This run uses the ASAP7 PDK with modified .lib files. The gates' delay, capacitance and power values were changed, so the results differ from those of the original ASAP7. The other PDK files (.lef, .gds, wire RC) are unchanged.

## src/rtl/gray_counter_param_pkg.sv

```systemverilog
// Shared Gray/binary conversion helpers and the per-edge operation encoding
// used by the parametrised Gray counter.
package gray_counter_param_pkg;

    localparam int MAX_W = 32;

    typedef enum logic [2:0] {
        OP_HOLD,
        OP_CLEAR,
        OP_LOAD,
        OP_UP,
        OP_DOWN
    } cnt_op_e;

    function automatic logic [MAX_W-1:0] bin2gray_f(input logic [MAX_W-1:0] b);
        return b ^ (b >> 1);
    endfunction

    // Zero-extended input, so XOR-ing every right shift gives the prefix XOR from the MSB.
    function automatic logic [MAX_W-1:0] gray2bin_f(input logic [MAX_W-1:0] g);
        logic [MAX_W-1:0] b;
        b = g;
        for (int i = 1; i < MAX_W; i++) b = b ^ (g >> i);
        return b;
    endfunction

endpackage

```

## src/rtl/gray_counter_param_if.sv

```systemverilog
// Control and result bundle of the Gray counter; master drives controls,
// slave (the counter) drives the registered results.
interface gray_counter_param_if #(
    parameter int WIDTH = 3
);
    logic             Clear;
    logic             Load;
    logic [WIDTH-1:0] Load_val;
    logic             En;
    logic             Dir;
    logic [WIDTH-1:0] Output;
    logic [WIDTH-1:0] Bin;
    logic             Overflow;
    logic             Underflow;
    logic             Wrap;

    modport master (
        output Clear, Load, Load_val, En, Dir,
        input  Output, Bin, Overflow, Underflow, Wrap
    );

    modport slave (
        input  Clear, Load, Load_val, En, Dir,
        output Output, Bin, Overflow, Underflow, Wrap
    );
endinterface

```

## src/rtl/gray_counter_param_gray2bin.sv

```systemverilog
// Combinational Gray-to-binary converter: each binary bit is the XOR of all
// Gray bits at and above it.
module gray_counter_param_gray2bin #(
    parameter int WIDTH = 3
) (
    input  logic [WIDTH-1:0] gray,
    output logic [WIDTH-1:0] bin
);

    assign bin[WIDTH-1] = gray[WIDTH-1];

    for (genvar i = WIDTH - 2; i >= 0; i--) begin : g_pfx
        assign bin[i] = bin[i+1] ^ gray[i];
    end

endmodule

```

## src/rtl/gray_counter_param.sv

```systemverilog
// Parametrised up/down Gray counter with load, clear, wrap/saturate ends and
// sticky over/underflow flags; all outputs come straight from flops.
module gray_counter_param
    import gray_counter_param_pkg::*;
#(
    parameter int               WIDTH     = 3,
    parameter int               SATURATE  = 0,
    parameter logic [WIDTH-1:0] INIT_GRAY = '0
) (
    input  logic                 Clk,
    input  logic                 Reset,
    gray_counter_param_if.slave  bus
);

    localparam logic [WIDTH-1:0] INIT_BIN = WIDTH'(gray2bin_f(MAX_W'(INIT_GRAY)));

    cnt_op_e          op;
    logic [WIDTH-1:0] load_bin;
    logic             at_top, at_zero;

    logic [WIDTH-1:0] b_d, b_q;
    logic [WIDTH-1:0] gray_d, gray_q;
    logic             ovf_d, ovf_q;
    logic             unf_d, unf_q;
    logic             wrap_d, wrap_q;

    gray_counter_param_gray2bin #(.WIDTH(WIDTH)) u_load_g2b (
        .gray (bus.Load_val),
        .bin  (load_bin)
    );

    assign at_top  = &b_q;
    assign at_zero = ~|b_q;

    always_comb begin
        op = OP_HOLD;
        if (bus.Clear)     op = OP_CLEAR;
        else if (bus.Load) op = OP_LOAD;
        else if (bus.En)   op = bus.Dir ? OP_UP : OP_DOWN;
    end

    always_comb begin
        b_d    = b_q;
        ovf_d  = ovf_q;
        unf_d  = unf_q;
        wrap_d = 1'b0;
        case (op)
            OP_CLEAR: begin
                b_d   = INIT_BIN;
                ovf_d = 1'b0;
                unf_d = 1'b0;
            end
            OP_LOAD: b_d = load_bin;
            OP_UP: begin
                // Modular add already wraps all-ones to zero; saturation just holds.
                b_d = (SATURATE != 0 && at_top) ? b_q : b_q + WIDTH'(1);
                if (at_top) begin
                    ovf_d  = 1'b1;
                    wrap_d = 1'b1;
                end
            end
            OP_DOWN: begin
                b_d = (SATURATE != 0 && at_zero) ? b_q : b_q - WIDTH'(1);
                if (at_zero) begin
                    unf_d  = 1'b1;
                    wrap_d = 1'b1;
                end
            end
            default: ;
        endcase
        gray_d = WIDTH'(bin2gray_f(MAX_W'(b_d)));
    end

    always_ff @(posedge Clk or negedge Reset) begin
        if (!Reset) begin
            b_q    <= INIT_BIN;
            gray_q <= INIT_GRAY;
            ovf_q  <= 1'b0;
            unf_q  <= 1'b0;
            wrap_q <= 1'b0;
        end else begin
            b_q    <= b_d;
            gray_q <= gray_d;
            ovf_q  <= ovf_d;
            unf_q  <= unf_d;
            wrap_q <= wrap_d;
        end
    end

    assign bus.Output    = gray_q;
    assign bus.Bin       = b_q;
    assign bus.Overflow  = ovf_q;
    assign bus.Underflow = unf_q;
    assign bus.Wrap      = wrap_q;

endmodule

```

## src/flat_wrapper.sv

```systemverilog
// flat-port wrapper written by rule: the top's interface ports become plain ports
module gray_counter_param_flat import gray_counter_param_pkg::*;
#(
    parameter int               WIDTH     = 3,
    parameter int               SATURATE  = 0,
    parameter logic [WIDTH-1:0] INIT_GRAY = '0
)
  (Clk, Reset, bus_Clear, bus_Load, bus_Load_val, bus_En, bus_Dir, bus_Output, bus_Bin, bus_Overflow, bus_Underflow, bus_Wrap);
  gray_counter_param_if #(.WIDTH(WIDTH)) bus_i ();
  input  logic Clk;
  input  logic Reset;
  input wire logic [$bits(bus_i.Clear)-1:0] bus_Clear;
  input wire logic [$bits(bus_i.Load)-1:0] bus_Load;
  input wire logic [$bits(bus_i.Load_val)-1:0] bus_Load_val;
  input wire logic [$bits(bus_i.En)-1:0] bus_En;
  input wire logic [$bits(bus_i.Dir)-1:0] bus_Dir;
  output wire logic [$bits(bus_i.Output)-1:0] bus_Output;
  output wire logic [$bits(bus_i.Bin)-1:0] bus_Bin;
  output wire logic [$bits(bus_i.Overflow)-1:0] bus_Overflow;
  output wire logic [$bits(bus_i.Underflow)-1:0] bus_Underflow;
  output wire logic [$bits(bus_i.Wrap)-1:0] bus_Wrap;
  assign bus_i.Clear = bus_Clear;
  assign bus_i.Load = bus_Load;
  assign bus_i.Load_val = bus_Load_val;
  assign bus_i.En = bus_En;
  assign bus_i.Dir = bus_Dir;
  assign bus_Output = bus_i.Output;
  assign bus_Bin = bus_i.Bin;
  assign bus_Overflow = bus_i.Overflow;
  assign bus_Underflow = bus_i.Underflow;
  assign bus_Wrap = bus_i.Wrap;
  gray_counter_param #(.WIDTH(WIDTH), .SATURATE(SATURATE), .INIT_GRAY(INIT_GRAY)) u_core (.Clk(Clk), .Reset(Reset), .bus(bus_i));
endmodule
```

## config.mk

```make
export PLATFORM = asap7
export DESIGN_NAME = gray_counter_param_flat
export DESIGN_NICKNAME = d
export VERILOG_FILES = /design/src/rtl/gray_counter_param_pkg.sv /design/src/rtl/gray_counter_param_if.sv /design/src/rtl/gray_counter_param_gray2bin.sv /design/src/rtl/gray_counter_param.sv /design/src/flat_wrapper.sv
export SDC_FILE = /design/constraint.sdc
export NUM_CORES = 1
export LEC_CHECK = 0
export ABC_AREA = 1
export BC_NLDM_LIB_FILES = /design/modified/asap7sc7p5t_AO_RVT_FF_nldm_211120.lib /design/modified/asap7sc7p5t_INVBUF_RVT_FF_nldm_220122.lib /design/modified/asap7sc7p5t_OA_RVT_FF_nldm_211120.lib /design/modified/asap7sc7p5t_SIMPLE_RVT_FF_nldm_211120.lib /design/modified/asap7sc7p5t_SEQ_RVT_FF_nldm_220123.lib
export BUFFER_PORTS_ARGS = -buffer_cell BUFx2_ASAP7_75t_R
export CORE_MARGIN = 2
export CORE_UTILIZATION = 51
export CORNER = BC
export CTS_CLUSTER_SIZE = 12
export DETAILED_ROUTE_END_ITERATION = 10
export PLACE_DENSITY = 0.9
export SETUP_SLACK_MARGIN = 30.0
export SLEW_MARGIN = 40
export SYNTH_ARGS = -nofsm -noshare
export SYNTH_HDL_FRONTEND = slang
export SYNTH_SLANG_ARGS = --single-unit
```

## constraint.sdc

```tcl
# times in ps, capacitances in fF
create_clock -name Clk -period 210 [get_ports Clk]
set_input_delay 21 -clock Clk [delete_from_list [all_inputs] [get_ports Clk]]
set_output_delay 21 -clock Clk [all_outputs]
set_load 5 [all_outputs]
```

## asap7_excerpts/config.mk

```make
# From asap7/config.mk (excerpt)
# A value set with ?= is a default, which the design's own settings replace.
export DONT_USE_CELLS          = *x1p*_ASAP7* *xp*_ASAP7*
export DONT_USE_CELLS          += SDF* ICG*
export IO_PLACER_H             ?= M4
export IO_PLACER_V             ?= M5
export PLACE_DENSITY ?= 0.60
export MIN_ROUTING_LAYER       ?= M2
export MIN_CLK_ROUTING_LAYER   ?= M4
export MAX_ROUTING_LAYER       ?= M7
```

## asap7_excerpts/tech.lef

```lef
# From asap7/lef/asap7_tech_1x_201209.lef (excerpt)
LAYER M1
  TYPE ROUTING ;
  DIRECTION VERTICAL ;
  PITCH 0.036 ;
  WIDTH 0.018 ;
END M1
LAYER M2
  TYPE ROUTING ;
  DIRECTION HORIZONTAL ;
  WIDTH 0.018 ;
  PITCH 0.045 0.036 ;
END M2
LAYER M3
  TYPE ROUTING ;
  DIRECTION VERTICAL ;
  PITCH 0.036 ;
  WIDTH 0.018 ;
END M3
LAYER M4
  TYPE ROUTING ;
  DIRECTION HORIZONTAL ;
  PITCH 0.048 ;
  WIDTH 0.024 ;
END M4
LAYER M5
  TYPE ROUTING ;
  DIRECTION VERTICAL ;
  PITCH 0.048 ;
  WIDTH 0.024 ;
END M5
LAYER M6
  TYPE ROUTING ;
  DIRECTION HORIZONTAL ;
  PITCH 0.064 ;
  WIDTH 0.032 ;
END M6
LAYER M7
  TYPE ROUTING ;
  DIRECTION VERTICAL ;
  PITCH 0.064 ;
  WIDTH 0.032 ;
  TYPE ROUTING ;
  DIRECTION VERTICAL ;
END M7
# From asap7/lef/asap7sc7p5t_28_R_1x_220121a.lef (excerpt)
SITE asap7sc7p5t
  CLASS CORE ;
  SIZE 0.054 BY 0.270 ;
END asap7sc7p5t
```

## asap7_excerpts/setRC.tcl

```tcl
# From asap7/setRC.tcl (excerpt)
# Resistance in kohm and capacitance in fF, per um of wire. Final timing uses extracted values instead.
set_layer_rc -layer M2 -resistance 4.62311E-02 -capacitance 1.84542E-01
set_layer_rc -layer M3 -resistance 3.63251E-02 -capacitance 1.53955E-01
set_layer_rc -layer M4 -resistance 2.03083E-02 -capacitance 1.89434E-01
set_layer_rc -layer M5 -resistance 1.93005E-02 -capacitance 1.71593E-01
set_layer_rc -layer M6 -resistance 1.18619E-02 -capacitance 1.76146E-01
set_layer_rc -layer M7 -resistance 1.25311E-02 -capacitance 1.47030E-01
set_wire_rc -signal -resistance 3.23151E-02 -capacitance 1.73323E-01
set_wire_rc -clock -resistance 5.13971E-02 -capacitance 1.44549E-01
```

## asap7_excerpts/modified/cells.lib

```liberty
/* modified .lib: these are not the original PDK's values */
/* Excerpt of the modified library that the flow read. It holds, for a selection of cell families,
   the type with the most instances after synthesis (run 1). It also covers part of the worst setup
   path after layout (run 1). Delay tables are given for some arcs of that path, cut to the rows and
   columns near its slews and loads. The other tables are samples, cut to their first index points.
   All files have the units and conditions of the first. Other cells, attributes and tables are
   omitted. */
/* /design/modified/asap7sc7p5t_AO_RVT_FF_nldm_211120.lib (modified) */
library (asap7sc7p5t_AO_RVT_FF_nldm_211120) {
  delay_model : table_lookup;
  capacitive_load_unit (1,ff);
  leakage_power_unit : "1pW";
  time_unit : "1ps";
  voltage_unit : "1V";
  nom_voltage : 0.77;
  lu_table_template (delay_template_7x7_x1) {
    variable_1 : input_net_transition;
    variable_2 : total_output_net_capacitance;
  }
  cell (AOI21x1_ASAP7_75t_R) {
    area : 0.11664;
    leakage_power () {
      value : 217.332;
    }
    pin (Y) {
      direction : output;
      function : "(!A1 * !B) + (!A2 * !B)";
      timing () {
        related_pin : "A1";
        timing_sense : negative_unate;
        timing_type : combinational;
        cell_rise (delay_template_7x7_x1) {
          index_1 ("10, 20, 40");
          index_2 ("1.44, 2.88");
          values ( \
            "9.96821, 13.7565", \
            "11.7704, 15.9675", \
            "14.4525, 19.393" \
          );
        }
      }
    }
    pin (A1) {
      direction : input;
      capacitance : 1.04142;
    }
    pin (A2) {
      direction : input;
      capacitance : 0.915407;
    }
    pin (B) {
      direction : input;
      capacitance : 1.04296;
    }
  }
}
/* /design/modified/asap7sc7p5t_INVBUF_RVT_FF_nldm_220122.lib (modified) */
library (asap7sc7p5t_INVBUF_RVT_FF_nldm_211120) {
  lu_table_template (delay_template_7x7_x1) {
    variable_1 : input_net_transition;
    variable_2 : total_output_net_capacitance;
  }
  power_lut_template (power_template_7x7_x1) {
    variable_1 : input_transition_time;
    variable_2 : total_output_net_capacitance;
  }
  cell (BUFx2_ASAP7_75t_R) {
    area : 0.0729;
    leakage_power () {
      value : 157.431;
    }
    pin (Y) {
      direction : output;
      function : "A";
      timing () {
        related_pin : "A";
        timing_sense : positive_unate;
        timing_type : combinational;
        cell_rise (delay_template_7x7_x1) {
          index_1 ("5, 10");
          index_2 ("1.44, 2.88");
          values ( \
            "17.0679, 20.1439", \
            "19.1188, 22.1869" \
          );
        }
      }
    }
    pin (A) {
      direction : input;
      capacitance : 0.623205;
    }
  }
  cell (INVx1_ASAP7_75t_R) {
    area : 0.04374;
    leakage_power () {
      value : 73.7126;
    }
    pin (Y) {
      direction : output;
      function : "!A";
      timing () {
        related_pin : "A";
        timing_sense : negative_unate;
        timing_type : combinational;
        cell_rise (delay_template_7x7_x1) {
          index_1 ("5, 10, 20");
          index_2 ("0.72, 1.44");
          values ( \
            "4.27289, 5.8976", \
            "5.48885, 7.2811", \
            "7.20966, 9.59032" \
          );
        }
      }
      internal_power () {
        related_pin : "A";
        rise_power (power_template_7x7_x1) {
          index_1 ("5, 10");
          index_2 ("0.72, 1.44");
          values ( \
            "0.126452, 0.130234", \
            "0.121752, 0.124028" \
          );
        }
      }
    }
    pin (A) {
      direction : input;
      capacitance : 0.827296;
    }
  }
}
/* /design/modified/asap7sc7p5t_OA_RVT_FF_nldm_211120.lib (modified) */
library (asap7sc7p5t_OA_RVT_FF_nldm_211120) {
  lu_table_template (delay_template_7x7_x1) {
    variable_1 : input_net_transition;
    variable_2 : total_output_net_capacitance;
  }
  cell (OAI21x1_ASAP7_75t_R) {
    area : 0.11664;
    leakage_power () {
      value : 190.475;
    }
    pin (Y) {
      direction : output;
      function : "(!A1 * !A2) + (!B)";
      timing () {
        related_pin : "A1";
        timing_sense : negative_unate;
        timing_type : combinational;
        cell_rise (delay_template_7x7_x1) {
          index_1 ("5, 10");
          index_2 ("0.72, 1.44, 2.88");
          values ( \
            "9.53012, 11.925, 16.5587", \
            "11.4119, 13.7692, 18.4171" \
          );
        }
      }
    }
    pin (A1) {
      direction : input;
      capacitance : 1.23921;
    }
    pin (A2) {
      direction : input;
      capacitance : 1.07892;
    }
    pin (B) {
      direction : input;
      capacitance : 1.37889;
    }
  }
}
/* /design/modified/asap7sc7p5t_SIMPLE_RVT_FF_nldm_211120.lib (modified) */
library (asap7sc7p5t_SIMPLE_RVT_FF_nldm_250407) {
  lu_table_template (delay_template_7x7) {
    variable_1 : input_net_transition;
    variable_2 : total_output_net_capacitance;
  }
  power_lut_template (power_template_7x7) {
    variable_1 : input_transition_time;
    variable_2 : total_output_net_capacitance;
  }
  cell (AND3x1_ASAP7_75t_R) {
    area : 0.08748;
    cell_leakage_power : 164.43;
    leakage_power () {
      value : 164.43;
    }
    pin (Y) {
      direction : output;
      function : "(A * B * C)";
      timing () {
        related_pin : "A";
        timing_sense : positive_unate;
        timing_type : combinational;
        cell_rise (delay_template_7x7) {
          index_1 ("5, 10");
          index_2 ("0.72, 1.44");
          values ( \
            "16.3551, 19.0132", \
            "17.659, 20.3023" \
          );
        }
      }
    }
    pin (A) {
      direction : input;
      capacitance : 0.56839;
    }
    pin (B) {
      direction : input;
      capacitance : 0.532829;
    }
    pin (C) {
      direction : input;
      capacitance : 0.561513;
    }
  }
  cell (NAND2x1_ASAP7_75t_R) {
    area : 0.08748;
    cell_leakage_power : 114.646;
    leakage_power () {
      value : 114.646;
    }
    pin (Y) {
      direction : output;
      function : "(!A) + (!B)";
      timing () {
        related_pin : "A";
        timing_sense : negative_unate;
        timing_type : combinational;
        cell_rise (delay_template_7x7) {
          index_1 ("40, 80, 160");
          index_2 ("0.72, 1.44, 2.88");
          values ( \
            "20.6156, 24.4657, 31.0996", \
            "28.2839, 33.334, 42.0714", \
            "39.9068, 46.6091, 58.1121" \
          );
        }
      }
    }
    pin (A) {
      direction : input;
      capacitance : 1.00345;
    }
    pin (B) {
      direction : input;
      capacitance : 1.00491;
    }
  }
  cell (NOR2x1_ASAP7_75t_R) {
    area : 0.08748;
    cell_leakage_power : 111.93;
    leakage_power () {
      value : 111.93;
    }
    pin (Y) {
      direction : output;
      function : "(!A * !B)";
      timing () {
        related_pin : "B";
        timing_sense : negative_unate;
        timing_type : combinational;
        cell_rise (delay_template_7x7) {
          index_1 ("5, 10");
          index_2 ("0.72, 1.44, 2.88");
          values ( \
            "4.36032, 5.79283, 8.55567", \
            "5.36605, 6.88397, 9.66936" \
          );
        }
        cell_fall (delay_template_7x7) {
          index_1 ("5, 10, 20, 40");
          index_2 ("0.72, 1.44, 2.88");
          values ( \
            "4.20815, 5.53923, 8.07453", \
            "5.17843, 6.62279, 9.18282", \
            "6.43151, 8.34135, 11.3955", \
            "8.11483, 10.5973, 14.6054" \
          );
        }
      }
      internal_power () {
        related_pin : "B";
        rise_power (power_template_7x7) {
          index_1 ("5, 10, 20");
          index_2 ("0.72, 1.44, 2.88");
          values ( \
            "0.49536, 0.506808, 0.516015", \
            "0.482633, 0.492126, 0.504637", \
            "0.480383, 0.4852, 0.493179" \
          );
        }
      }
    }
    pin (A) {
      direction : input;
      capacitance : 1.27464;
    }
    pin (B) {
      direction : input;
      capacitance : 1.2919;
    }
  }
  cell (NOR3x1_ASAP7_75t_R) {
    area : 0.16038;
    pin (Y) {
      direction : output;
      function : "(!A * !B * !C)";
      timing () {
        related_pin : "B";
        timing_sense : negative_unate;
        timing_type : combinational;
        cell_fall (delay_template_7x7) {
          index_1 ("20, 40, 80");
          index_2 ("1.44, 2.88, 5.76");
          values ( \
            "10.6341, 13.3376, 18.3533", \
            "13.644, 17.1561, 22.9265", \
            "17.8292, 22.3201, 29.8181" \
          );
        }
      }
    }
    pin (A) {
      direction : input;
      capacitance : 1.67922;
    }
    pin (B) {
      direction : input;
      capacitance : 1.63389;
    }
    pin (C) {
      direction : input;
      capacitance : 1.58792;
    }
  }
  cell (TIEHIx1_ASAP7_75t_R) {
    area : 0.04374;
    cell_leakage_power : 1.19349;
    leakage_power () {
      value : 1.19349;
    }
    pin (H) {
      direction : output;
      function : "1";
    }
  }
  cell (XOR2x1_ASAP7_75t_R) {
    area : 0.17496;
    cell_leakage_power : 254.285;
    leakage_power () {
      value : 254.285;
    }
    pin (Y) {
      direction : output;
      function : "(A * !B) + (!A * B)";
      timing () {
        related_pin : "A";
        timing_sense : non_unate;
        timing_type : combinational;
        cell_rise (delay_template_7x7) {
          index_1 ("5, 10, 20");
          index_2 ("0.72, 1.44, 2.88");
          values ( \
            "7.91892, 9.84089, 13.5601", \
            "9.02194, 10.9527, 14.7004", \
            "10.727, 12.9586, 16.962" \
          );
        }
      }
    }
    pin (A) {
      direction : input;
      capacitance : 1.71745;
    }
    pin (B) {
      direction : input;
      capacitance : 1.71389;
    }
  }
}
/* /design/modified/asap7sc7p5t_SEQ_RVT_FF_nldm_220123.lib (modified) */
library (asap7sc7p5t_SEQ_RVT_FF_nldm_220123) {
  lu_table_template (delay_template_7x7) {
    variable_1 : input_net_transition;
    variable_2 : total_output_net_capacitance;
  }
  power_lut_template (passive_power_template_7x1) {
    variable_1 : input_transition_time;
  }
  cell (DFFASRHQNx1_ASAP7_75t_R) {
    area : 0.37908;
    leakage_power () {
      value : 263.126;
    }
    pin (QN) {
      direction : output;
      function : "IQN";
      timing () {
        related_pin : "CLK";
        timing_sense : non_unate;
        timing_type : rising_edge;
        cell_fall (delay_template_7x7) {
          index_1 ("10, 20");
          index_2 ("2.88, 5.76");
          values ( \
            "56.0216, 67.1929", \
            "59.275, 70.4468" \
          );
        }
      }
    }
    pin (CLK) {
      direction : input;
      capacitance : 0.56353;
      internal_power () {
        when : "(!D * !RESETN * !SETN * !QN)";
        rise_power (passive_power_template_7x1) {
          index_1 ("5, 10, 20");
          values ( \
            "0.344535, 0.33955, 0.334721" \
          );
        }
      }
    }
    pin (D) {
      direction : input;
      capacitance : 0.69824;
    }
    pin (RESETN) {
      direction : input;
      capacitance : 0.899258;
    }
    pin (SETN) {
      direction : input;
      capacitance : 1.3042;
    }
    ff (IQN,IQNN) {
      clear : "!SETN";
      clocked_on : "CLK";
      next_state : "!D";
      preset : "!RESETN";
    }
  }
}
```

Results with the modified .lib:
The excerpt's cells in the synthesized netlist (run 1)
{"cell_type": "INVx1", "count": 18, "area_um2": 0.787}
{"cell_type": "NOR2x1", "count": 13, "area_um2": 1.137}
{"cell_type": "DFFASRHQNx1", "count": 8, "area_um2": 3.033}
{"cell_type": "AOI21x1", "count": 5, "area_um2": 0.583}
{"cell_type": "NOR3x1", "count": 4, "area_um2": 0.642}
{"cell_type": "NAND2x1", "count": 3, "area_um2": 0.262}
{"cell_type": "OAI21x1", "count": 2, "area_um2": 0.233}
{"cell_type": "AND3x1", "count": 2, "area_um2": 0.175}
{"cell_type": "XOR2x1", "count": 1, "area_um2": 0.175}
{"cell_type": "BUFx2", "count": 1, "area_um2": 0.073}
{"cell_type": "TIEHIx1", "count": 1, "area_um2": 0.044}
{"cell_type": "other types (11)", "count": 15, "area_um2": 1.677}
{"cell_type": "all cells", "count": 73, "area_um2": 8.821}

Cell delays on the worst setup path of the routed design (run 1)
With extracted wires. A load is pins plus wire; the timer also models wire resistance, so a delay can differ from the table's value at that load.
{"block": "layout_launch", "kind": "register to register", "launch_clk_at_ps": 38.6}
{"cell_type": "DFFASRHQNx1", "pins": "CLK to QN", "edges": "rise to fall", "wire_delay_in_ps": 0.0, "in_slew_ps": 15.6, "fanout": 4, "load_fF": 4.56, "cell_delay_ps": 64.2}
{"cell_type": "NAND2x1", "pins": "A to Y", "edges": "fall to rise", "wire_delay_in_ps": 0.2, "in_slew_ps": 42.7, "fanout": 2, "load_fF": 2.80, "cell_delay_ps": 31.4}
{"cell_type": "NOR3x1", "pins": "B to Y", "edges": "rise to fall", "wire_delay_in_ps": 0.2, "in_slew_ps": 36.0, "fanout": 3, "load_fF": 3.64, "cell_delay_ps": 17.8}
{"cell_type": "NOR3x1", "pins": "A to Y", "edges": "fall to rise", "wire_delay_in_ps": 0.3, "in_slew_ps": 21.2, "fanout": 2, "load_fF": 3.03, "cell_delay_ps": 12.6}
{"cell_type": "NOR2x1", "pins": "B to Y", "edges": "rise to fall", "wire_delay_in_ps": 0.2, "in_slew_ps": 19.0, "fanout": 1, "load_fF": 1.16, "cell_delay_ps": 7.4}
{"cell_type": "AOI21x1", "pins": "A1 to Y", "edges": "fall to rise", "wire_delay_in_ps": 0.1, "in_slew_ps": 10.5, "fanout": 2, "load_fF": 2.30, "cell_delay_ps": 12.3}
{"cell_type": "NOR2x1", "pins": "B to Y", "edges": "rise to fall", "wire_delay_in_ps": 0.2, "in_slew_ps": 19.5, "fanout": 1, "load_fF": 1.34, "cell_delay_ps": 7.9}
{"cell_type": "NOR2x1", "pins": "B to Y", "edges": "fall to rise", "wire_delay_in_ps": 0.1, "in_slew_ps": 9.0, "fanout": 1, "load_fF": 0.88, "cell_delay_ps": 5.5}
{"block": "layout_capture", "arrival_ps": 199.0, "required_time_ps": 234.2, "path_slack_ps": 35.2}

Results with the modified .lib:
==> reports/metrics.cfg, run 1 <==
[run_status]
status = finished clean

[synthesis]
syn_area_um2 = 8.82
synth-simple-area-share_pct = 32.4
synthArstFlopShare_pct = 100
yosysUniqueCellTypes = 22
synth_seq_cells = 8
synth_comb_area_leader = simple AND/OR/NAND/NOR gates
yosys.area.top_type = DFFASRHQNx1
yosysMostFrequentCell = INVx1
ys.flop_type = DFFASRHQNx1
ys_seq_area_share_pct = 34.4
avgSynthCellArea_um2 = 0.121
synth_warnings = 1
synthAdderAreaFrac_pct = 0
netlist_top_cells_area = DFFASRHQNx1 34%, NOR2x1 13%, INVx1 8.9%
yosysTopAreaCellShare_pct = 34.4
syn_inst = 73
synth_common_cells = 18 x INVx1, 13 x NOR2x1, 8 x DFFASRHQNx1
synth-compound-area-share_pct = 14.2
synth-xor-area-share_pct = 5.62

[clocking]
clk_latency_ps = 39
cts_buffer_depth = 2
cts_made_buffers = 3
cts.sinks = 8
cts_tree = built
path_clk_slew_ps = 16
clockRootBuffer = BUFx2
htreeDepth = 1

[route]
totalWireLength_um = 168
drt_iter0_markers = 7
vias = 641
route.m3.wl_um = 82
m2_length_um = 56
drcViolationCount = 0
dr.pass1.iters = 2
post_drt_wl_per_cell_um = 1.29
vias_per_cell = 4.93
m4_length_um = 17
ant_nets = 0

[min_path]
hp-start = bus_Clear
worstHoldPathType = in2reg

[die]
initial_utilization_pct = 56.9
fp.dieW_um = 8.16
core-area_um2 = 15.5
io_pins = 18
die_h_um = 8.16
num_rows = 14
die_area_um2 = 66.6

[placed_design]
place.port_buffers = 17
place_congestion = 0.516
hpwl_um = 151

[global_routing]
grt_pass1_wl_um = 285
grt_max_degree = 9
grt_overflow = 0
grt_pass1_vias = 661
grt_usage_pct = 3.39

[critical_path]
worstSetupPathType = reg2reg
cp.required_ps = 234
critPathMaxFanout = 4
cp_data_arrival_time_ps = 199
rr_startpoint = u_core.bus.Bin[1]$_DFF_PN0_
startpoint_type = register
cp-startpoint = u_core.bus.Bin[1]$_DFF_PN0_
critPathCaptureType = register

[sta]
whs_ps = 7.31
drv_slew = 0
fin_crit_sh_pct = 83.2
clock_skew_ps = 1.54
setup_violations = 0
hold_violations = 0
max_slew_margin_pct = 85.7
tns_ps = 0
fmax_ghz = 5.72
final.min_clock_period_ps = 175
rsz0062_at_grt = yes
tightest_slew_ps = 45.9

[power]
p_leak_nw = 11.4
cellPowerDensity_mw_per_mm2 = 12900
p_total_mw = 0.149
ir_drop_mv = 3.67

[final_layout]
drive_gt1_share_pct = 35.3
antennaDiodeCount = 0
nets = 113
area.growth.synth_to_final_pct = 31.2

[flow_run]
cap_violations = 0

## worst max-delay path, stage by stage (launching register included)
cell,delay [ps]
DFFASRHQNx1,64
NAND2x1,31
NOR3x1,18
NOR3x1,13
NOR2x1,7
AOI21x1,12
NOR2x1,8
NOR2x1,5
## area by class of cell
type                       count  area, µm²
multi-input combinational     41       4.61
fill                          82       3.94
sequential                     8       3.03
timing repair buffer          20       1.49
inverter                      22       1.06
tap                           28      0.816
tie                            8      0.350
clock buffer                   3      0.219
## state kept, by name, indices dropped and copies added, names as in the netlist
| name | cells |
|---|---|
| u_core.bus.Overflow | 1 |
| u_core.bus.Output | 2 |
| u_core.bus.Underflow | 1 |
| u_core.bus.Wrap | 1 |
| u_core.bus.Bin | 3 |
## per-stage QoR
stage                     std cells  area (µm²)  util [%]  setup WS (ps)
after floorplan                  80        9.13         -           43.7
after global placement          124        11.1      71.6           40.8
after detailed placement        124        11.1      71.6           35.6
after CTS                       129        11.5      74.0           32.5
after global routing            130        11.6      74.6           28.2
final                           130        11.6      74.6           35.2
## what timing repair did
item | in CTS | in global routing
gates resized for setup | 0 | 1
endpoints found under the setup margin | 0 | 4
setup buffers | 0 | 1
hold endpoints to repair | 8 | 0
hold buffers | 2 | 0
## path summary, 6_finish.rpt
check                                                   end  slack, ps  depth (start not counted)
max                          u_core.bus.Output[1]$_DFF_PN0_         35                          7
min                        u_core.bus.Underflow$_DFFE_PN0P_          7                          3
max reg2reg                  u_core.bus.Output[1]$_DFF_PN0_         35                          7
min reg2reg                u_core.bus.Underflow$_DFFE_PN0P_         57                          2
max in group asynchronous       u_core.bus.Bin[0]$_DFF_PN0_        184                          3
min in group asynchronous    u_core.bus.Output[1]$_DFF_PN0_         14                          3
## power by group
part	switching [mW]	internal, mW	total [mW]
sequential	0.00396	0.0459	0.0499
combinational	0.0397	0.0203	0.0600
clock	0.0211	0.0181	0.0392
total	0.0648	0.0843	0.149
## cells by family after synthesis
| logic type | after synthesis |
|---|---|
| AOI/OAI and AO/OA | 11 |
| xor gates and xnor gates | 3 |
| buffers and inverters | 23 |
| DFF | 8 |
| other | 1 |
| and+or+nand+nor | 27 |
## cell usage in the layout, fill, tap and decap left out
cell	Yosys	routed
BUFx2	1	21
XNOR2x2	1	1
INVx2	3	3
AND3x1	2	2
NAND2x2	1	1
AOI21x1	5	5
NAND2x1	3	3
OAI21x1	2	2
XOR2x2	1	1
AOI22x1	1	1
INVx1	18	18
DFFASRHQNx1	8	8
XOR2x1	1	1
INVx5	1	1
NOR2x1	13	13
NOR3x1	4	4
AND4x2	1	1
TIEHIx1	1	8
BUFx3	0	2
AO21x1	1	1
OA21x2	2	2
NOR2x2	2	2
AND2x2	1	1
## metal layers
metal	part of all wire (%)	track usage, %
M7	0	0
M6	0	0
M5	6.5	2.41
M4	10	1.83
M3	49	6.78
M2	33	5.65
No activity file was read; power rests on OpenSTA's default activity.
==> inputs of run 2 (changes only) <==
- ABC_AREA: 1 -> 0
- CORE_UTILIZATION: 51 -> 45
- PLACE_DENSITY: 0.9 -> 0.86
- clock period: 210 -> 160 ps (I/O delays scaled with it)
Results with the modified .lib:
==> reports/metrics.cfg, run 2 <==
[run_status]
failed_checks = negative setup slack
status = finished with violations  ; was finished clean

[sta]
max_slew_margin_pct = 86.9  ; was 85.7%
final.min_clock_period_ps = 180  ; was 175 ps
hold_violations = 0  ; unchanged
setup_violations = 6  ; was 0
drv_slew = 0  ; unchanged
clock_skew_ps = 2.12  ; was 1.54 ps
fmax_ghz = 5.55  ; was 5.72 GHz
setup_slack_ps = -20.1  ; was 35.2 ps
tns_ps = -60.5  ; was 0 ps
fin_crit_sh_pct = 113  ; was 83.2%
tightest_slew_ps = 41.9  ; was 45.9 ps
rsz0062_at_grt = yes  ; unchanged

[clocking]
cts.sinks = 8  ; unchanged
cts_tree = built  ; unchanged
cts_made_buffers = 3  ; unchanged
cts_buffer_depth = 2  ; unchanged
htreeDepth = 1  ; unchanged
path_clk_slew_ps = 16  ; about the same
clockRootBuffer = BUFx2  ; unchanged
clk_latency_ps = 38  ; was 39 ps

[synthesis]
yosys.area.top_type = DFFASRHQNx1  ; unchanged
yosysMostFrequentCell = INVx1  ; unchanged
synthArstFlopShare_pct = 100  ; unchanged
syn_area_um2 = 8.06  ; was 8.82 µm²
avgSynthCellArea_um2 = 0.137  ; was 0.121 µm²
ys_seq_area_share_pct = 37.6  ; was 34.4%
synth_warnings = 1  ; unchanged
ys.flop_type = DFFASRHQNx1  ; unchanged
synth_common_cells = 12 x INVx1, 8 x DFFASRHQNx1, 5 x XNOR2x2  ; was 18 x INVx1, 13 x NOR2x1, 8 x DFFASRHQNx1
netlist_top_cells_area = DFFASRHQNx1 38%, XNOR2x2 9.9%, INVx1 6.5%  ; was DFFASRHQNx1 34%, NOR2x1 13%, INVx1 8.9%
yosysTopAreaCellShare_pct = 37.6  ; was 34.4%
synth_seq_cells = 8  ; unchanged
syn_inst = 59  ; was 73
yosysUniqueCellTypes = 27  ; was 22

[power]
switching_share_pct = 37.5  ; was 43.5%
intPower_mw = 0.150  ; was 0.0843 mW
pwr-share-comb_pct = 48.9  ; was 40.3%
p_clk_share_pct = 21.3  ; was 26.3%
seqPwrFrac_pct = 29.9  ; was 33.4%
p_leak_nw = 13.3  ; was 11.4 nW
cellPowerDensity_mw_per_mm2 = 20400  ; was 12900 mW/mm²
power.net_switching_mw = 0.0897  ; was 0.0648 mW
p_total_mw = 0.239  ; was 0.149 mW
ir_drop_mv = 4.84  ; was 3.67 mV

[flow_run]
cap_violations = 0  ; unchanged

[critical_path]
critPathMaxFanout = 5  ; was 4
critical_path.cell_chain = XNOR2x2, XNOR2x2, AO32x1, XOR2x2  ; was NAND2x1, NOR3x1, NOR3x1, NOR2x1, AOI21x1, NOR2x1, NOR2x1
cp-startpoint = u_core.bus.Bin[1]$_DFF_PN0_  ; unchanged
cp_data_arrival_time_ps = 205  ; was 199 ps
crit_family = XOR/XNOR gates  ; was simple AND/OR/NAND/NOR gates
critPathCaptureType = register  ; unchanged
cpPeakStageDelay_ps = 63  ; was 64 ps
startpoint_type = register  ; unchanged
cp.required_ps = 185  ; was 234 ps
crit_top_cell = XNOR2x2  ; was NOR2x1
worstSetupPathType = reg2reg  ; unchanged
critPathSlowestCell = DFFASRHQNx1  ; unchanged
rr_startpoint = u_core.bus.Bin[1]$_DFF_PN0_  ; unchanged
path_buf_inv = 0  ; unchanged

[die]
fp.dieW_um = 8.23  ; was 8.16 µm
die_h_um = 8.23  ; was 8.16 µm
initial_utilization_pct = 47.9  ; was 56.9%
die_area_um2 = 67.8  ; was 66.6 µm²
num_rows = 15  ; was 14
io_pins = 18  ; unchanged
core-area_um2 = 16.8  ; was 15.5 µm²

[final_layout]
area.growth.synth_to_final_pct = 45.9  ; was 31.2%
nets = 101  ; was 113
final_cell_mix = 13 x BUFx2, 10 x INVx1, 10 x BUFx6f  ; was 21 x BUFx2, 18 x INVx1, 13 x NOR2x1, 8 x DFFASRHQNx1, 8 x TIEHIx1
largest_reg_flops = 3  ; unchanged
layout_commonest_cell = BUFx2  ; unchanged
antennaDiodeCount = 0  ; unchanged
drive_gt1_share_pct = 52.2  ; was 35.3%
fin_util_pct = 69.9  ; was 74.6%
design_area_um2 = 11.8  ; was 11.6 µm²
fin_cells = 120  ; was 130

[route]
vias_per_cell = 5.21  ; was 4.93
post_drt_wl_per_cell_um = 1.48  ; was 1.29 µm
drcViolationCount = 0  ; unchanged
totalWireLength_um = 177  ; was 168 µm
ant_nets = 0  ; unchanged
vias = 625  ; was 641
drt_iter0_markers = 26  ; was 7
dr.pass1.iters = 2  ; unchanged

[global_routing]
grt_pass1_wl_um = 285  ; unchanged
grt_pass1_vias = 620  ; was 661
grt_usage_pct = 3.35  ; was 3.39%
grt_overflow = 0  ; unchanged
grt_max_degree = 9  ; unchanged

[placed_design]
dp_cells = 112  ; was 124
place_congestion = 0.474  ; was 0.516
place.port_buffers = 17  ; unchanged
hpwl_um = 144  ; was 151 µm
placed_cell_area_um2 = 10.4  ; was 11.1 µm²

[min_path]
worstHoldPathType = in2async  ; was in2reg

==> run 2: cell count changes in the layout (fill, tap and decap cells not counted), sizes merged, moves of 4 or more <==
cell,change
AOI21,-4
BUF,+8
INV,-10
NOR2,-13
NOR3,-4
XNOR2,+4
==> run 2: worst paths after layout <==
kind / to / depth (start not counted) / slack (ps)
max: u_core.bus.Output[0]$_DFF_PN0_ / 4 / -20
min: u_core.bus.Bin[2]$_DFF_PN0_ / 3 / 9
min in group Clk: u_core.bus.Bin[2]$_DFF_PN0_ / 5 / 16
min reg2reg: u_core.bus.Overflow$_DFFE_PN0P_ / 2 / 53
max in group asynchronous: u_core.bus.Underflow$_DFFE_PN0P_ / 3 / 139
max reg2reg: u_core.bus.Output[0]$_DFF_PN0_ / 4 / -20
==> run 2: repair_timing <==
action / 4_1_cts / 5_1_grt
resized for setup: 22 / 0
pin swaps: 8 / 0
setup buffers: 3 / 0
endpoints found under the hold margin: 8 / 0
hold buffers: 2 / 0
endpoints found under the setup margin: 17 / 17
==> run 2: area by class of cell <==
cell class                 count  area (µm²)
timing repair buffer          28        2.89
multi-input combinational     31        3.85
sequential                     8        3.03
inverter                      12       0.554
tie                            8       0.350
fill                          97        5.07
clock buffer                   3       0.219
tap                           30       0.875
==> run 2: worst min-delay path, cell delays in order <==
cell	delay, ps
BUFx2	13
BUFx2	16
BUFx2	28
==> run 2: power groups by stage <==
stage	Combinational, mW	Clock [mW]	Sequential, mW
3_5_place_dp	0.0925	0	0.0733
5_1_grt	0.121	0.0549	0.0719
6_report	0.117	0.0509	0.0715
2_1_floorplan	0.0682	0	0.0732
3_3_place_gp	0.0916	0	0.0729
4_1_cts	0.117	0.0514	0.0714
==> run 2: metrics by stage <==
step           hold WS, ps  setup WS (ps)
2_1_floorplan        -3.61          -26.9
3_3_place_gp          20.7          -18.5
3_5_place_dp          20.5          -21.0
4_1_cts               8.41          -20.0
5_1_grt               9.61          -22.7
6_report              8.73          -20.1
==> run 2: per-layer routing <==
| layer | up-vias | routed length, µm | track usage [%] | part of all wire [%] |
|---|---|---|---|---|
| M1 | 241 | - | - | - |
| M2 | 328 | 51 | 5.34 | 29 |
| M3 | 39 | 93 | 7.20 | 53 |
| M4 | 17 | 15 | 1.57 | 8.5 |
| M5 | 0 | 17 | 2.20 | 9.6 |
| M6 | 0 | 0 | 0 | 0 |
| M7 | - | 0 | 0 | 0 |
==> run 2: cells by family (layout without fill, tap and decap cells) <==
kind of cell	Yosys count	count (layout)	synth area share [%]
AO/OA/AOI/OAI	10	10	16.1
flip-flops	8	8	37.6
other	1	8	0.542
AND/OR/NAND/NOR	14	14	17.5
XOR/XNOR	7	7	14.1
buffers and inverters	19	43	14.1
==> inputs of run 3 (changes only) <==
- CORE_UTILIZATION: 45 -> 25
- PLACE_DENSITY: 0.86 -> 0.58
- clock period: 160 -> 190 ps (I/O delays scaled with it)
Results with the modified .lib:
==> reports/metrics.cfg, run 3 (synthesis gave the netlist of run 2 again) <==
[run_status]
status = finished clean  ; was finished with violations

[critical_path]
cp_data_arrival_time_ps = 207  ; was 205 ps
cp.required_ps = 214  ; was 185 ps
startpoint_type = register  ; unchanged
critPathCaptureType = register  ; unchanged
worstSetupPathType = reg2reg  ; unchanged
rr_startpoint = u_core.bus.Bin[1]$_DFF_PN0_  ; unchanged
rr_endpoint = u_core.bus.Output[0]$_DFF_PN0_  ; unchanged
reg2reg_slack_ps = 7  ; was -20 ps
worst-r2r-cell-count = 4  ; unchanged
critPathMaxFanout = 5  ; unchanged

[final_layout]
final_cell_mix = 19 x BUFx2, 11 x INVx1, 8 x DFFASRHQNx1, 8 x TIEHIx1, 5 x XNOR2x2  ; was 13 x BUFx2, 10 x INVx1, 10 x BUFx6f
fin_util_pct = 36.3  ; was 69.9%
fin_cells = 124  ; was 120
layout_commonest_cell = BUFx2  ; unchanged
largest_reg_flops = 3  ; unchanged
antennaDiodeCount = 0  ; unchanged
nets = 95  ; was 101
drive_gt1_share_pct = 47.6  ; was 52.2%
area.growth.synth_to_final_pct = 36.7  ; was 45.9%
design_area_um2 = 11.0  ; was 11.8 µm²

[sta]
tightest_slew_ps = 41.9  ; about the same
setup_violations = 0  ; was 6
clock_skew_ps = 1.88  ; was 2.12 ps
fmax_ghz = 5.47  ; was 5.55 GHz
fin_crit_sh_pct = 96.1  ; was 113%
tns_ps = 0  ; was -60.5 ps
rsz0062_at_grt = yes  ; unchanged
hold_violations = 0  ; unchanged
drv_slew = 0  ; unchanged
max_slew_margin_pct = 86.9  ; about the same
final.min_clock_period_ps = 183  ; was 180 ps

[min_path]
hp-start = bus_Clear
min_path_cells = 3
worstHoldPathType = in2reg  ; was in2async
min_to = u_core.bus.Overflow$_DFFE_PN0P_

[route]
drcViolationCount = 0  ; unchanged
ant_nets = 0  ; unchanged
dr.pass1.iters = 2  ; unchanged
vias = 547  ; was 625
vias_per_cell = 4.41  ; was 5.21
drt_iter0_markers = 18  ; was 26
post_drt_wl_per_cell_um = 1.31  ; was 1.48 µm
totalWireLength_um = 163  ; was 177 µm

[power]
ir_drop_mv = 7.70  ; was 4.84 mV
p_total_mw = 0.184  ; was 0.239 mW
p_leak_nw = 11.1  ; was 13.3 nW
cellPowerDensity_mw_per_mm2 = 16600  ; was 20400 mW/mm²

[placed_design]
place.port_buffers = 17  ; unchanged
dp_cells = 116  ; was 112
hpwl_um = 135  ; was 144 µm
place_congestion = 0.470  ; was 0.474
placed_cell_area_um2 = 10.2  ; was 10.4 µm²

[die]
initial_utilization_pct = 26.6  ; was 47.9%
io_pins = 18  ; unchanged
core-area_um2 = 30.3  ; was 16.8 µm²
die_h_um = 9.68  ; was 8.23 µm
num_rows = 20  ; was 15
fp.dieW_um = 9.68  ; was 8.23 µm
die_area_um2 = 93.7  ; was 67.8 µm²

[global_routing]
grt_max_degree = 10  ; was 9
grt_overflow = 0  ; unchanged
grt_pass1_wl_um = 270  ; was 285 µm
grt_usage_pct = 2.36  ; was 3.35%
grt_pass1_vias = 602  ; was 620

[clocking]
cts_buffer_depth = 2  ; unchanged
path_clk_slew_ps = 16  ; about the same
cts.sinks = 8  ; unchanged
cts_tree = built  ; unchanged
clockRootBuffer = BUFx2  ; unchanged
clk_latency_ps = 38  ; about the same
cts_made_buffers = 3  ; unchanged
htreeDepth = 1  ; unchanged

[flow_run]
cap_violations = 0  ; unchanged

run 3: changes by cell type in the layout (fill, tap and decap cells not counted):
cell,before,now
BUFx6f,10,3
BUFx3,8,3
BUFx2,13,19
INVx2,2,1
INVx1,10,11
run 3: per-stage QoR:
step           hold slack (ps)  setup slack (ps)
5_1_grt                   9.04              4.23
3_5_place_dp              23.4              8.02
2_1_floorplan           -0.608              3.08
6_report                  8.87              7.32
4_1_cts                   8.57              7.27
3_3_place_gp              23.4              11.3
run 3: worst max-delay path by stage:
stage	slack [ps]	start	to
6_report	7	u_core.bus.Bin[1]$_DFF_PN0_	u_core.bus.Output[0]$_DFF_PN0_
5_1_grt	4	u_core.bus.Bin[1]$_DFF_PN0_	u_core.bus.Output[0]$_DFF_PN0_
4_1_cts	7	u_core.bus.Bin[1]$_DFF_PN0_	u_core.bus.Output[0]$_DFF_PN0_
3_5_place_dp	8	u_core.bus.Bin[1]$_DFF_PN0_	u_core.bus.Output[0]$_DFF_PN0_
3_3_place_gp	11	u_core.bus.Bin[1]$_DFF_PN0_	u_core.bus.Output[0]$_DFF_PN0_
2_1_floorplan	3	u_core.bus.Bin[1]$_DFF_PN0_	u_core.bus.Output[0]$_DFF_PN0_
run 3: layout make-up:
| type | instances | area (µm²) |
|---|---|---|
| fillers | 161 | 19.3 |
| multi-input cells | 31 | 3.85 |
| flip-flops and latches | 8 | 3.03 |
| repair buffers | 22 | 1.87 |
| well taps | 40 | 1.17 |
| inverters | 12 | 0.539 |
| tie cells | 8 | 0.350 |
| clock buffers | 3 | 0.219 |
run 3: routing by layer:
| layer | GRT usage (%) | share of wire [%] | wire [µm] |
|---|---|---|---|
| M2 | 3.83 | 34 | 55 |
| M5 | 0.765 | 6.7 | 11 |
| M6 | 0 | 0 | 0 |
| M7 | 0 | 0 | 0 |
| M4 | 1.69 | 6.7 | 11 |
| M3 | 5.18 | 52 | 85 |
run 3: report_power, final:
part,internal [mW],switching [mW]
Sequential,0.0551,0.00559
Combinational,0.0379,0.0428
Clock,0.0200,0.0220
Total,0.113,0.0705
run 3: what timing repair did:
action                                 CTS  global route
pin swaps                                1             2
hold buffers                             2             0
setup endpoints to repair                6             8
gates resized for setup                  4             2
setup buffers                            3             0
endpoints found under the hold margin    8             0
run 3: worst max-delay path, stage by stage, from the launching register on:
cell	delay (ps)
DFFASRHQNx1	62
XNOR2x2	27
XNOR2x2	23
AO32x1	29
XOR2x2	27
